`src/rtl/npu_host_pkg.sv`:
```
// Shared types and constants for the NPU host adapter: packet type codes,
// FSM state encoding and datapath widths.
package npu_host_pkg;

  localparam int CFG_W  = 26;
  localparam int DATA_W = 32;

  typedef enum logic [1:0] {
    TYPE_CFG  = 2'b00,
    TYPE_INP  = 2'b01,
    TYPE_RSV2 = 2'b10,
    TYPE_RSV3 = 2'b11
  } pkt_type_e;

  typedef enum logic [1:0] {
    ST_HDR  = 2'd0,
    ST_CFG  = 2'd1,
    ST_INP  = 2'd2,
    ST_DROP = 2'd3
  } state_e;

  function automatic logic is_reserved(input logic [1:0] ptype);
    return (ptype != TYPE_CFG) && (ptype != TYPE_INP);
  endfunction

endpackage

```
`src/rtl/npu_host_out_buf.sv`:
```
// Small synchronous FIFO used as the output prefetch buffer; exposes the
// head word combinationally and its occupancy.
module npu_host_out_buf #(
  parameter int DEPTH = 2,
  parameter int WIDTH = 32
) (
  input  logic                       clk,
  input  logic                       rst_n,
  input  logic                       push,
  input  logic [WIDTH-1:0]           wdata,
  input  logic                       pop,
  output logic [WIDTH-1:0]           rdata,
  output logic [$clog2(DEPTH):0]     occupancy
);

  localparam int AW = $clog2(DEPTH);
  localparam int CW = AW + 1;

  logic [WIDTH-1:0] mem [DEPTH];
  logic [AW-1:0]    wr_ptr;
  logic [AW-1:0]    rd_ptr;
  logic [CW-1:0]    count;
  logic             do_push;
  logic             do_pop;

  assign do_pop  = pop && (count != '0);
  assign do_push = push && ((count != CW'(DEPTH)) || do_pop);

  // Pointers wrap naturally because DEPTH is a power of two.
  always_ff @(posedge clk or negedge rst_n) begin
    if (!rst_n) begin
      wr_ptr <= '0;
      rd_ptr <= '0;
      count  <= '0;
    end else begin
      if (do_push) wr_ptr <= wr_ptr + 1'b1;
      if (do_pop)  rd_ptr <= rd_ptr + 1'b1;
      count <= count + CW'(do_push) - CW'(do_pop);
    end
  end

  // NOTE: storage is not reset; count alone says which entries are valid, so
  // a reset here would only add reset fan-out to plain data flops.
  always_ff @(posedge clk) begin
    if (do_push) mem[wr_ptr] <= wdata;
  end

  assign rdata     = mem[rd_ptr];
  assign occupancy = count;

endmodule

```
`src/rtl/npu_host_adapter.sv`:
```
// Host-side bridge to the NPU: splits the host word stream into config/input
// FIFO pushes and drains the NPU output FIFO through a prefetch buffer.
module npu_host_adapter
  import npu_host_pkg::*;
#(
  parameter int LEN_W      = 16,
  parameter int OBUF_DEPTH = 2
) (
  input  logic              CLK,
  input  logic              RST,
  input  logic [DATA_W-1:0] host_in_data,
  input  logic              host_in_valid,
  output logic              host_in_ready,
  output logic [DATA_W-1:0] host_out_data,
  output logic              host_out_valid,
  input  logic              host_out_ready,
  output logic [CFG_W-1:0]  npu_config_data,
  output logic              npu_config_fifo_write_enable,
  input  logic              npu_config_fifo_full,
  output logic [DATA_W-1:0] npu_input_data,
  output logic              npu_input_fifo_write_enable,
  input  logic              npu_input_fifo_full,
  input  logic [DATA_W-1:0] npu_output_data,
  output logic              npu_output_fifo_read_enable,
  input  logic              npu_output_fifo_empty,
  output logic              pkt_done,
  output logic              bad_header,
  output logic              busy
);

  localparam int OCC_W = $clog2(OBUF_DEPTH) + 1;
  localparam int SUM_W = OCC_W + 1;

  state_e           state;
  state_e           state_nxt;
  logic [LEN_W-1:0] cnt;
  logic [LEN_W-1:0] cnt_nxt;
  logic             active;
  logic             bad_set;
  logic [1:0]       hdr_type;
  logic [LEN_W-1:0] hdr_len;

  logic             inflight;
  logic [OCC_W-1:0] occ;
  logic [DATA_W-1:0] buf_head;
  logic             buf_pop;

  assign hdr_type = host_in_data[31:30];
  assign hdr_len  = host_in_data[LEN_W-1:0];

  // NOTE: state registers use non-blocking assignments so every flop samples
  // the pre-edge value of its neighbours regardless of evaluation order.
  // active holds every handshake output low while RST is asserted without
  // routing the reset net into combinational logic.
  always_ff @(posedge CLK or negedge RST) begin
    if (!RST) begin
      state      <= ST_HDR;
      cnt        <= '0;
      active     <= 1'b0;
      bad_header <= 1'b0;
      inflight   <= 1'b0;
    end else begin
      state    <= state_nxt;
      cnt      <= cnt_nxt;
      active   <= 1'b1;
      inflight <= npu_output_fifo_read_enable;
      if (bad_set) bad_header <= 1'b1;
    end
  end

  // NOTE: every output of this block gets a default first, so no path through
  // the case statement can leave a signal unassigned and infer a latch.
  always_comb begin
    state_nxt                    = state;
    cnt_nxt                      = cnt;
    host_in_ready                = 1'b0;
    npu_config_fifo_write_enable = 1'b0;
    npu_input_fifo_write_enable  = 1'b0;
    pkt_done                     = 1'b0;
    bad_set                      = 1'b0;

    if (active) begin
      unique case (state)
        ST_HDR: begin
          host_in_ready = 1'b1;
          if (host_in_valid) begin
            bad_set = is_reserved(hdr_type);
            if (hdr_len == '0) begin
              pkt_done = 1'b1;
            end else begin
              cnt_nxt = hdr_len;
              unique case (hdr_type)
                TYPE_CFG: state_nxt = ST_CFG;
                TYPE_INP: state_nxt = ST_INP;
                default:  state_nxt = ST_DROP;
              endcase
            end
          end
        end
        ST_CFG: begin
          host_in_ready                = !npu_config_fifo_full;
          npu_config_fifo_write_enable = host_in_valid && !npu_config_fifo_full;
        end
        ST_INP: begin
          host_in_ready               = !npu_input_fifo_full;
          npu_input_fifo_write_enable = host_in_valid && !npu_input_fifo_full;
        end
        ST_DROP: begin
          host_in_ready = 1'b1;
        end
      endcase

      // Payload bookkeeping shared by CFG, INP and DROP.
      if ((state != ST_HDR) && host_in_valid && host_in_ready) begin
        cnt_nxt = cnt - 1'b1;
        if (cnt == LEN_W'(1)) begin
          pkt_done  = 1'b1;
          state_nxt = ST_HDR;
        end
      end
    end
  end

  assign busy            = (state != ST_HDR);
  assign npu_config_data = (state == ST_CFG) ? host_in_data[CFG_W-1:0] : '0;
  assign npu_input_data  = (state == ST_INP) ? host_in_data : '0;

  // Reads in flight still need a slot, so they count against free space.
  assign npu_output_fifo_read_enable = active && !npu_output_fifo_empty &&
                                       ((SUM_W'(occ) + SUM_W'(inflight)) < SUM_W'(OBUF_DEPTH));

  assign host_out_valid = (occ != '0);
  assign host_out_data  = host_out_valid ? buf_head : '0;
  assign buf_pop        = host_out_valid && host_out_ready;

  npu_host_out_buf #(
    .DEPTH (OBUF_DEPTH),
    .WIDTH (DATA_W)
  ) u_out_buf (
    .clk       (CLK),
    .rst_n     (RST),
    .push      (inflight),
    .wdata     (npu_output_data),
    .pop       (buf_pop),
    .rdata     (buf_head),
    .occupancy (occ)
  );

endmodule

```
`config.mk`:
```
export PLATFORM = asap7
export DESIGN_NAME = npu_host_adapter
export DESIGN_NICKNAME = d
export VERILOG_FILES = /design/src/rtl/npu_host_pkg.sv /design/src/rtl/npu_host_out_buf.sv /design/src/rtl/npu_host_adapter.sv
export SDC_FILE = /design/constraint.sdc
export NUM_CORES = 1
export LEC_CHECK = 0
export BUFFER_PORTS_ARGS = -buffer_cell BUFx2_ASAP7_75t_R
export CAP_MARGIN = 20
export CORE_MARGIN = 0.5
export CORE_UTILIZATION = 45
export CORNER = BC
export DETAILED_ROUTE_END_ITERATION = 12
export PLACE_DENSITY_LB_ADDON = 0.3
export REMOVE_ABC_BUFFERS = 1
export SYNTH_ARGS = -nofsm -noshare
export SYNTH_HDL_FRONTEND = slang
export SYNTH_HIERARCHICAL = 1
export SYNTH_MINIMUM_KEEP_SIZE = 0
export SYNTH_SLANG_ARGS = --single-unit
```
`constraint.sdc`:
```
# times in ps, capacitances in fF
create_clock -name CLK -period 230 [get_ports CLK]
set_clock_uncertainty 10 [all_clocks]
set_input_delay 23 -clock CLK [delete_from_list [all_inputs] [get_ports CLK]]
set_output_delay 23 -clock CLK [all_outputs]
set_load 10 [all_outputs]
```
# After elaboration in Yosys (flattened, before gate mapping)

Memory sizes are Yosys's and may differ from the RTL's.
Index checks and enable logic that the tools add are counted.

$add $sub $neg: 6
Multiply operators: 0
Divide/modulo/power cells: 0
$lt $le $gt $ge: 1
Equal/unequal tests: 8
Shifts and indexed selects: 0
Muxes and demuxes: 31
Bitwise logic cells: 0
Reductions and logical operators: 24

Operators by type and width:

| kind                                                                         | number |
|---|---|
| 16-bit 2-to-1 mux                                                            | 4 |
| 32-bit 2-to-1 mux                                                            | 2 |
| 26-bit 2-to-1 mux                                                            | 1 |
| 1-bit 2-to-1 mux                                                             | 17 |
| 16-bit by 1-bit == test with 1-bit output, second input constant             | 1 |
| 16-bit zero test                                                             | 1 |
| 16-bit by 1-bit subtractor with 16-bit output, second input constant         | 1 |
| 1-bit logical AND                                                            | 10 |
| 2-bit 2-to-1 mux                                                             | 5 |
| 2-bit nonzero test                                                           | 5 |
| 2-bit by 1-bit == test with 1-bit output, second input constant              | 2 |
| 2-bit == test, second input constant                                         | 2 |
| 2-bit zero test                                                              | 2 |
| 2-bit by 1-bit != test with 1-bit output, second input constant              | 2 |
| 2-bit one-hot mux with 2 select lines                                        | 1 |
| 4-bit AND reduction                                                          | 1 |
| 2-bit by 1-bit adder with 3-bit output                                       | 1 |
| 1-bit zero test                                                              | 3 |
| 3-bit by 2-bit less-than comparator with 1-bit output, second input constant | 1 |
| 1-bit one-hot mux with 3 select lines                                        | 1 |
| 1-bit adder, second input constant                                           | 2 |
| 2-bit by 1-bit adder with 2-bit output                                       | 1 |
| 2-bit != test, second input constant                                         | 1 |
| 2-bit OR reduction                                                           | 1 |
| 2 further kinds                                                              | 2 |

Register bits: 25
Bits in latches: 0
Bits in writable memories: 64
ROM bits: 0
Input port bits: 71
Output and inout bits: 98
Word-level logic and storage cells: 79
Memories kept: 1

Memories:

| memory        | words | width | rd ports | clocked after Yosys merged registers in | wr ports | line                   | text |
|---|---|---|---|---|---|---|---|
| u_out_buf.mem | 2     | 32    | 1        | 0                                       | 1        | npu_host_out_buf.sv:19 | `logic [WIDTH-1:0] mem [DEPTH];` |

# Logic depth before layout (Yosys ltp)

Gate-level depths: netlist (run 1).

Depth after elaboration: 7
Mapped depth: 8
Depth with buffers taken out: 7

# Modules after synthesis

The synthesis (run 1) kept the hierarchy.

By module, submodules not included:

| module           | times used | cells each | area an instance (µm²) | seq. area each (µm²) |
|---|---|---|---|---|
| npu_host_out_buf | 1          | 339        | 44.032                 | 20.179 |
| npu_host_adapter | 1          | 261        | 29.452                 | 7.961 |

# Worst setup path after synthesis (run 1)

Ideal clock, no wire load.

Kind: register to register
Start point: reg u_out_buf.count[0] (netlist: u_out_buf/occupancy[0])
End point: mem u_out_buf.mem[0][0]
Library setup time: 15.1 ps
Arrival: 198.4 ps
Required time: 204.9 ps
Slack: 6.6 ps
Stages on the path, launching flop included: 9
Path buffers: 1
Period minus slack after synthesis: 223.4 ps
Cells stage by stage: DFFASRHQNx1 > INVx2 > OR2x2 > AND2x2 > INVx1 > AO31x2 > BUFx3 > NAND2x1 > OA21x2

Word-level cells in the longest chain between the ends: 7
Elaborated cells on any way between the ends: 8
Classes of those cells: eq/ne (1); mux (2); reduce/logical (5)

Ends and longest elaborated chain:

| element                                | line                    | text |
|---|---|---|
| start: declaration                     | npu_host_out_buf.sv:22  | `logic [CW-1:0] count;` |
| start signal: assignment               | npu_host_out_buf.sv:38  | `count <= count + CW'(do_push) - CW'(do_pop);` |
| 2-bit nonzero test                     | npu_host_adapter.sv:132 | `assign host_out_valid = (occ != '0);` |
| 1-bit logical AND                      | npu_host_adapter.sv:134 | `assign buf_pop = host_out_valid && host_out_ready;` |
| named net buf_pop                      | npu_host_adapter.sv:46  | `logic buf_pop;` |
| 1-bit logical AND                      | npu_host_out_buf.sv:26  | `assign do_pop = pop && (count != '0);` |
| 1-bit logical OR                       | npu_host_out_buf.sv:27  | `assign do_push = push && ((count != CW'(DEPTH)) \|\| do_pop);` |
| 1-bit logical AND                      | npu_host_out_buf.sv:27  |  |
| 1-bit 2-to-1 mux                       | npu_host_out_buf.sv:45  | `if (do_push) mem[wr_ptr] <= wdata;` |
| 1-bit 2-to-1 mux (implied by the code) | npu_host_out_buf.sv:45  |  |
| end: declaration                       | npu_host_out_buf.sv:19  |  |

The timed path passes the listed nets, and every way through them passes these cells.

# Worst setup path after layout (run 1)

Start point: reg cnt[7]
End point: out pkt_done

Word-level cells in the longest chain between the ends: 4

Ends and longest elaborated chain:

| element                                   | line                    | text |
|---|---|---|
| start: declaration                        | npu_host_adapter.sv:36  | `logic [LEN_W-1:0] cnt;` |
| start signal: assignment                  | npu_host_adapter.sv:64  | `cnt <= cnt_nxt;` |
| 16-bit by 1-bit == test with 1-bit output | npu_host_adapter.sv:116 | `if (cnt == LEN_W'(1)) begin` |
| 1-bit 2-to-1 mux                          | npu_host_adapter.sv:116 |  |
| 1-bit 2-to-1 mux                          | npu_host_adapter.sv:114 | `if ((state != ST_HDR) && host_in_valid && host_in_ready) begin` |
| 1-bit 2-to-1 mux                          | npu_host_adapter.sv:82  | `if (active) begin` |
| end: declaration                          | npu_host_adapter.sv:26  | `output logic pkt_done,` |

Every way passes these cells.

==> results of run 1 <==
## path summary, 6_finish.rpt
path | startpoint | endpoint | cells after the start | slack [ps]
max in group asynchronous | RST | u_out_buf/occupancy[1] | 4 | 179
max | cnt[7] | pkt_done | 5 | -14
min reg2reg | cnt[14] | cnt[14] | 1 | 30
min | npu_output_data[23] | u_out_buf/mem[0][23] | 4 | 3
min in group asynchronous | RST | cnt[0] | 4 | 7
max reg2reg | state[1] | cnt[0] | 7 | 18
## cell usage in the layout, fill, tap and decap left out, drive strengths merged
cell type  instances
AND2              39
AND3             102
AND4               8
AND5               3
AO21              63
AO22              11
AO31               1
AOI21             12
AOI22              1
BUF              349
DFFASRHQN         25
DFFHQN            64
INV               60
NAND2             68
NOR2               1
OA21              69
OA211              3
OA22               1
OAI21             10
OAI22              1
OR2                2
OR3                2
OR4                6
TIEHI             26
XNOR2              1
XOR2               1
## flip-flops by register name (all words and copies together), names as in the netlist
name                 cells
u_out_buf/wr_ptr         1
u_out_buf/mem           64
active                   1
u_out_buf/occupancy      2
inflight                 1
bad_header               1
cnt                     16
u_out_buf/rd_ptr         1
state                    2
## stage by stage
| step | worst slack, ps | utilization |
|---|---|---|
| after CTS | -17.0 | 0.657 |
| after floorplan | -82.6 | - |
| after global routing | -20.7 | 0.721 |
| final | -13.7 | 0.721 |
| after global placement | 16.4 | 0.554 |
| after detailed placement | 14.0 | 0.554 |
## cell families after synthesis
logic type | count (synthesis)
buffers and inverters | 104
AND/OR/NAND/NOR | 231
XOR/XNOR | 2
other | 2
flip-flops | 89
AO/OA/AOI/OAI | 172
## final cells by class
type                            count  area [µm²]  share of cell area
Multi-Input combinational cell    405        42.7               0.368
Timing Repair Buffer              336        36.8               0.317
Sequential cell                    89        28.1               0.242
Tap cell                           94        2.74              0.0236
Inverter                           57        2.70              0.0232
Clock buffer                       13        1.62              0.0139
Tie cell                           26        1.14             0.00979
Clock inverter                      3       0.248             0.00213
## layer usage
metal | global-route usage | up-vias | share of wire
M1 | - | 2650 | -
M2 | 0.265 | 3785 | 0.33
M3 | 0.254 | 534 | 0.53
M4 | 0.0396 | 81 | 0.11
M5 | 0.0357 | 0 | 0.026
M6 | 0 | 0 | 0
M7 | 0 | - | 0
## power by group
| part | internal (mW) | switching, mW | total (mW) |
|---|---|---|---|
| registers | 0.992 | 0.197 | 1.19 |
| logic | 1.61 | 1.51 | 3.13 |
| clock network | 0.181 | 0.209 | 0.390 |
## synthesized netlist by cell type, types with 6 or more instances
library cell	count	area, µm²
AO21x1	34	2.97
AOI21x1	12	1.40
OR4x1	6	0.612
AND3x1	102	8.92
DFFHQNx1	64	18.7
AO22x1	11	1.44
BUFx2	35	2.55
BUFx3	8	0.700
AND2x2	39	3.41
DFFASRHQNx1	25	9.48
NAND2x1	67	5.86
AND4x1	8	0.816
OA21x2	69	7.04
OAI21x1	10	1.17
INVx1	55	2.41
AO21x2	29	2.96
## worst min-delay path, stage by stage
cell	delay, ps
BUFx2	10
BUFx2	12
BUFx2	13
OA21x2	16
## timing repair
action / CTS / global route
resized for setup: 214 / 191
endpoints found under the setup margin: 94 / 94
endpoints found under the hold margin: 108 / 17
hold buffers: 90 / 17
setup buffers: 14 / 4
cloned: 10 / 6
pin swaps: 5 / 22
==> reports/metrics.cfg, run 1 <==
[run_status]
status = finished with violations
violations = setup timing

[cells_and_area]
stdcell_area_um2 = 116
layout-drive-gt1-share = 0.586
syn2layout_area_growth_pct = 58.0
diodes = 0
instances_no_fill = 1023
final_nets = 995
n_fill_cell = 720

[floorplanning]
die_h_um = 13.8
ioPinCount = 169
die_x_um = 13.8
start_util = 0.456
core_um2 = 161
die_area_um2 = 190
core.rowCount = 47

[synthesis]
yosysSeqAreaShare = 0.383
yosys_warnings = 33
synth_comb_area_leader = simple AND/OR/NAND/NOR gates
syn_area_um2 = 73.5
synth.distinct_cells = 32
ys.flop_type = DFFHQNx1
syn_avg_cell_area_um2 = 0.122
synth-xor-area-share = 0.00437
async_flop_share = 0.281
synth-simple-area-share = 0.280
syn_inst = 600
synth_compound_area_frac = 0.245
synth_fa_ha_area_frac = 0
synth_seq_cells = 89

[routing]
m3_length_um = 1140
vias = 7050
drc = 0
wl_m2_um = 708
avgViaCountPerCell = 6.89
postRouteAntennaNets = 0
firstDrtPassIters = 4
wirelength_um = 2140
drt_iter0_drc = 107
wl_per_cell_um = 2.09
routed-wl-m4_um = 229

[global_route]
grt_pass1_vias = 6508
overflow = 0
grt_usage = 0.122
grt_max_degree = 35
grt_pass1_wl_um = 3060

[power_and_ir_drop]
peakVddDrop_uv = 10600
power_density_nw_per_um2 = 40500
total_power_mw = 4.71
power.leakage_nw = 86.1

[critical_path]
arrival_ps = 211
critical_path.max_fanout = 4
cpMaxStageDelayCell = DFFASRHQNx1
path_class = reg -> out
crit_top_cell = AND4x1
critical_path.max_stage_delay_ps = 49
crit_path_end_kind = output port
cp-start-kind = register
cpLargestDelayFamily = simple AND/OR/NAND/NOR gates
path_cells = AND4x1 > AND4x1 > AND3x4 > AO21x1 > BUFx6f
worst-path-buf-inv = 1
worstPathRequired_ps = 197

[timing]
hold_viol = 0
slew_headroom = 0.718
setup_violations = 32
layout_setup_ws_ps = -13.7
period_needed_ps = 244
slew_violations = 0
finalCritPeriodShare = 1.06
tightestPinTransition_ps = 90.1
hold_slack_ps = 2.91
grt_setup_unrepaired = yes
finalSetupTns_ps = -173
max_freq_mhz = 4100

[cts]
worstSkewPairLatency_ps = 49
clockBufferDepth = 2
cts_tree = done
numCtsBuffers = 9
numClockSinks = 89
root_buffer = BUFx4
htree_num_levels = 3
clk_pin_slew_ps = 21

[placed_design]
dp.cells = 870
gp_congestion = 0.562
dpl.hpwl_um = 1170
port_buffers = 168
place_area_um2 = 89.2

[flow_run]
max_cap_viol_count = 0

[min_path]
hp-class = in -> reg

No activity file was read; power rests on OpenSTA's default activity.
==> run 2: changes to the inputs <==
- GPL_TIMING_DRIVEN: not set -> 1
- clock period: 230 -> 250 ps (I/O delays scaled with it)
==> run 2 against run 1 <==
Compared with the run above:
- the run now ends clean
- die area did not move
- total power fell by 24%
- combinational power fell by 32%
- via count fell by 7.8%
- cell count fell by 2.8%
- wire length fell by 19%
- count of clock-buffer cells in the layout did not move
- non-clock buffer count fell by 29
- flip-flop and latch count did not move
- cell area fell by 14%
- highest routed layer unchanged
==> reports/metrics.cfg, run 2 (synthesized netlist as in run 1, its figures left out) <==
[run_status]
status = complete, no violations

[cells_and_area]
final_nets = 966
layout-drive-gt1-share = 0.529
top_register = u_out_buf/mem
syn2layout_area_growth_pct = 35.5
diodes = 0
layout_commonest_cell = BUFx2
n_fill_cell = 839
reg.largest.list = u_out_buf/mem x64, cnt x16
largest_register_ffs = 64
final_util = 0.618
final_cell_mix = BUFx2, AND3x1, OA21x2, NAND2x1, DFFHQNx1

[flow_run]
max_cap_viol_count = 0

[routing]
postRouteAntennaNets = 0
firstDrtPassIters = 4
wirelength_um = 1740
drc = 0
drt_iter0_drc = 115
vias = 6498
wl_per_cell_um = 1.75
avgViaCountPerCell = 6.54

[min_path]
hp-class = in -> reg
hold_depth = 4

[timing]
tightestPinTransition_ps = 87.6
setup_violations = 0
finalCritPeriodShare = 0.978
max_freq_mhz = 4090
finalSetupTns_ps = 0
slew_headroom = 0.726
layout_setup_ws_ps = 5.55
hold_viol = 0
slew_violations = 0
period_needed_ps = 244
grt_setup_unrepaired = yes

[critical_path]
startpoint = state[1]
path_class = reg -> out
cp-endpoint = host_in_ready
arrival_ps = 209
r2r_setup_slack_ps = 19
critical_path.max_fanout = 30
cp-start-kind = register
worstPathRequired_ps = 215
rr_endpoint = u_out_buf/mem[0][14]
crit_path_end_kind = output port
worstReg2RegStart = u_out_buf/occupancy[1]
reg2regPathDepth = 8

[floorplanning]
core_um2 = 161
die_x_um = 13.8
core.rowCount = 47
die_h_um = 13.8
ioPinCount = 169
die_area_um2 = 190
start_util = 0.456

[cts]
cts_tree = done
clockBufferDepth = 2
clk_pin_slew_ps = 20
worstSkewPairLatency_ps = 48
root_buffer = BUFx4
numClockSinks = 89
htree_num_levels = 3
numCtsBuffers = 9

[placed_design]
dpl.hpwl_um = 1170
place_ws_ps = 10.4
gp_congestion = 0.577
port_buffers = 168

[global_route]
m3_usage = 0.223
grt_pass1_wl_um = 2850
grt_max_degree = 47
use_m4 = 0.0473
busiest_layer = M2
grt_util_m2 = 0.250
grt_pass1_vias = 6384
grt_usage = 0.112
overflow = 0

[power_and_ir_drop]
power.leakage_nw = 61.6
power_density_nw_per_um2 = 35800
peakVddDrop_uv = 10600

==> run 2: timing repair <==
action                                  4_1_cts  5_1_grt
gates resized for setup                       6       23
endpoints found under the setup margin       35       36
hold buffers                                 93        9
setup buffers                                10        5
pin swaps                                     4        2
hold endpoints to repair                    108        9
==> run 2: report_power, final <==
group	switching (mW)	total, mW	internal [mW]
logic	1.19	2.12	0.928
clock network	0.188	0.397	0.208
registers	0.140	1.05	0.913
==> run 2: per-layer routing <==
metal  wire (µm)  vias up
M7             0        -
M6             0        0
M5            37        0
M4           206       59
M3           842      470
M2           649     3377
M1             -     2592
==> run 2: how the worst min path moves through the flow <==
stage / start / end / slack (ps)
6_report: npu_output_data[9] / u_out_buf/mem[1][9] / 2
3_3_place_gp: cnt[14] / cnt[14] / 29
2_1_floorplan: RST / active / -2
4_1_cts: npu_output_data[12] / u_out_buf/mem[1][12] / 0.1
3_5_place_dp: cnt[14] / cnt[14] / 29
5_1_grt: npu_output_data[9] / u_out_buf/mem[1][9] / 0.007
==> run 2: layout make-up <==
cell class	instances	area (µm²)	area share
multi-input combinational	405	39.1	0.393
inverter	57	2.52	0.0253
tie	26	1.14	0.0114
tap	94	2.74	0.0275
clock buffer	13	1.92	0.0193
sequential	89	28.1	0.283
timing repair buffer	307	23.8	0.239
clock inverter	3	0.219	0.00220
==> run 2: worst max-delay path, stage by stage (launching register included) <==
cell and delay, ps:
DFFASRHQNx1 58, BUFx5 35, OA21x2 22, OA21x2 17, BUFx2 25
==> run 2: per-stage QoR <==
| step | instance area (µm²) | std cells | hold WS, ps | power [mW] |
|---|---|---|---|---|
| 2_1_floorplan | 70.7 | 577 | -1.90 | 2.77 |
| 3_3_place_gp | 88.0 | 861 | 28.7 | 3.08 |
| 3_5_place_dp | 88.0 | 861 | 29.0 | 3.10 |
| 4_1_cts | 98.0 | 980 | 0.135 | 3.53 |
| 5_1_grt | 99.6 | 994 | 0.00672 | 3.67 |
| 6_report | 99.6 | 994 | 1.72 | 3.57 |
==> run 3: changes to the inputs <==
- ABC_AREA: not set -> 1
- SETUP_SLACK_MARGIN: not set -> 20.0
==> run 3 against run 2 <==
Compared with the run above:
- via count is 5.4% higher
- cell area is 17% higher
- synthesized cell count is 12% higher
- register-to-register slack worse by 2 ps
- worst setup slack better by 6.8 ps
- critical path depth is 3 higher
- total power is 23% higher
- clock power is 6.0% higher
- first-iteration DRC count is 11% lower
- synthesized area is 7.2% higher
- critical path type unchanged
==> reports/metrics.cfg, run 3 <==
[cells_and_area]
instances_no_fill = 1086
multi_input_area_um2 = 44.9
layout-drive-gt1-share = 0.468
syn2layout_area_growth_pct = 47.6
final_nets = 1056
layout_commonest_cell = BUFx2
n_fill_cell = 833
reg.largest.list = u_out_buf/mem x64, cnt x16
final_util = 0.681
stdcell_area_um2 = 116
top_register = u_out_buf/mem
largest_register_ffs = 64
final_cell_mix = BUFx2, INVx1, AND3x1, BUFx6f, AO21x1
diodes = 0
regArea_um2 = 28.1

[cts]
htree_num_levels = 3
cts_tree = done
clockBufferDepth = 2
numCtsBuffers = 9
root_buffer = BUFx4
numClockSinks = 89
worstSkewPairLatency_ps = 49
clk_pin_slew_ps = 22

[synthesis]
yosys-top-cells-count = INVx1, NOR2x1, AND3x1
ys.flop_type = DFFHQNx1
yosysMostFrequentCell = INVx1
synth.distinct_cells = 30
yosysSeqAreaShare = 0.357
async_flop_share = 0.281
syn_avg_cell_area_um2 = 0.117
syn_area_um2 = 78.8
synth_seq_cells = 89
yosys_warnings = 33
synth_top_cell_by_area = DFFHQNx1
synth_top_area_frac = 0.237
synth_area_leaders = DFFHQNx1, DFFASRHQNx1, NOR2x1
syn_inst = 671

[timing]
hold_slack_ps = 1.52
layout_setup_ws_ps = 12.4
finalSetupTns_ps = 0
setup_violations = 0
max_freq_mhz = 4210
grt_setup_unrepaired = yes
period_needed_ps = 238
slew_violations = 0
tightestPinTransition_ps = 91.8
finalCritPeriodShare = 0.951
hold_viol = 0
slew_headroom = 0.713

[routing]
wl_per_cell_um = 1.67
vias = 6851
firstDrtPassIters = 4
wirelength_um = 1810
postRouteAntennaNets = 0
drc = 0
avgViaCountPerCell = 6.31
drt_iter0_drc = 102

[global_route]
grt_pass1_vias = 6143
overflow = 0
grt_usage = 0.102
grt_max_degree = 51
grt_pass1_wl_um = 2690

[floorplanning]
die_h_um = 14.2
core.rowCount = 48
start_util = 0.461
ioPinCount = 169
core_um2 = 171
die_x_um = 14.2
die_area_um2 = 203

[run_status]
status = complete, no violations

[placed_design]
place_ws_ps = 14.8
dp.cells = 941
dpl.hpwl_um = 1110
port_buffers = 168
place_area_um2 = 93.7
gp_congestion = 0.573

[min_path]
hold_depth = 5
hold_path_startpoint = npu_output_data[13]
hp-class = in -> reg

[critical_path]
crit_path_end_kind = output port
worstPathRequired_ps = 215
startpoint = state[0]
cpLargestDelayFamily = simple AND/OR/NAND/NOR gates
critical_path.max_stage_delay_ps = 44
critical_path.max_fanout = 6
worst-path-stages = 7
arrival_ps = 203
path_class = reg -> out
reg2regPathDepth = 11
path_cells = BUFx6f > BUFx6f > AND2x4 > NAND2x2 > OR5x1 > OAI21x1 > BUFx6f
crit_top_cell = BUFx6f
worst-path-buf-inv = 3
worstReg2RegStart = u_out_buf/occupancy[1]
cpMaxStageDelayCell = DFFASRHQNx1
cp-start-kind = register

[flow_run]
max_cap_viol_count = 0

[power_and_ir_drop]
total_power_mw = 4.39
power.leakage_nw = 77.6
power_density_nw_per_um2 = 37800
peakVddDrop_uv = 10000

## run 3: cell count changes in the layout (fill, tap and decap cells not counted), sizes merged, moves of 4 or more
| cell | previous run | this run |
|---|---|---|
| OR4 | 6 | 0 |
| NAND3 | 0 | 6 |
| BUF | 320 | 332 |
| XOR2 | 1 | 9 |
| OAI21 | 10 | 28 |
| NOR2 | 1 | 86 |
| AO22 | 11 | 0 |
| INV | 60 | 95 |
| NAND2 | 68 | 74 |
| AND4 | 8 | 3 |
| OA21 | 69 | 40 |
| AO21 | 63 | 67 |
| AND3 | 102 | 73 |
## run 3: final timing paths
path                            slack, ps              endpoint
worst max-delay path                   12              pkt_done
worst min register to register         27            bad_header
min in group asynchronous               7              state[1]
max in group asynchronous             196               cnt[11]
worst max register to register         17   u_out_buf/mem[0][0]
worst min-delay path                    2  u_out_buf/mem[0][13]
## run 3: where the power goes
| part | internal (mW) | total (mW) | switching [mW] |
|---|---|---|---|
| clock network | 0.217 | 0.421 | 0.204 |
| logic | 1.40 | 2.90 | 1.50 |
| registers | 0.912 | 1.07 | 0.159 |
## run 3: area by class of cell
cell class,count,area share
timing repair buffer,319,0.283
clock buffer,13,0.0170
inverter,92,0.0357
multi-input combinational,448,0.386
sequential,89,0.242
tap,96,0.0241
clock inverter,3,0.00263
tie,26,0.00978
## run 3: repair_timing
item / 4_1_cts / 5_1_grt
hold buffers: 93 / 2
setup buffers: 16 / 8
gates resized for setup: 141 / 184
endpoints found under the setup margin: 119 / 130
pin swaps: 4 / 20
hold endpoints to repair: 109 / 2
gates cloned: 2 / 8
## run 3: cells by family (layout without fill, tap and decap cells)
group | count (synthesis) | in the layout | synth area share
compound gates | 150 | 150 | 0.191
xor+xnor | 9 | 9 | 0.0183
buf+inv | 132 | 427 | 0.0955
flops | 89 | 89 | 0.357
other cells | 2 | 26 | 0.00111
simple gates | 289 | 289 | 0.337
## run 3: metal layers
layer,wire length [µm],share of wire,vias up,track usage
M1,-,-,2725,-
M2,701,0.39,3609,0.236
M3,881,0.49,409,0.197
M4,163,0.090,108,0.0322
M5,67,0.037,0,0.0349
M6,0,0,0,0
M7,0,0,-,0
## run 3: worst register-to-register path: cells and delay by family, from the launching register on
| family | cells | stage delay, ps |
|---|---|---|
| compound gates | 2 | 32 |
| simple gates | 4 | 63 |
| flops | 1 | 48 |
| buf+inv | 5 | 73 |
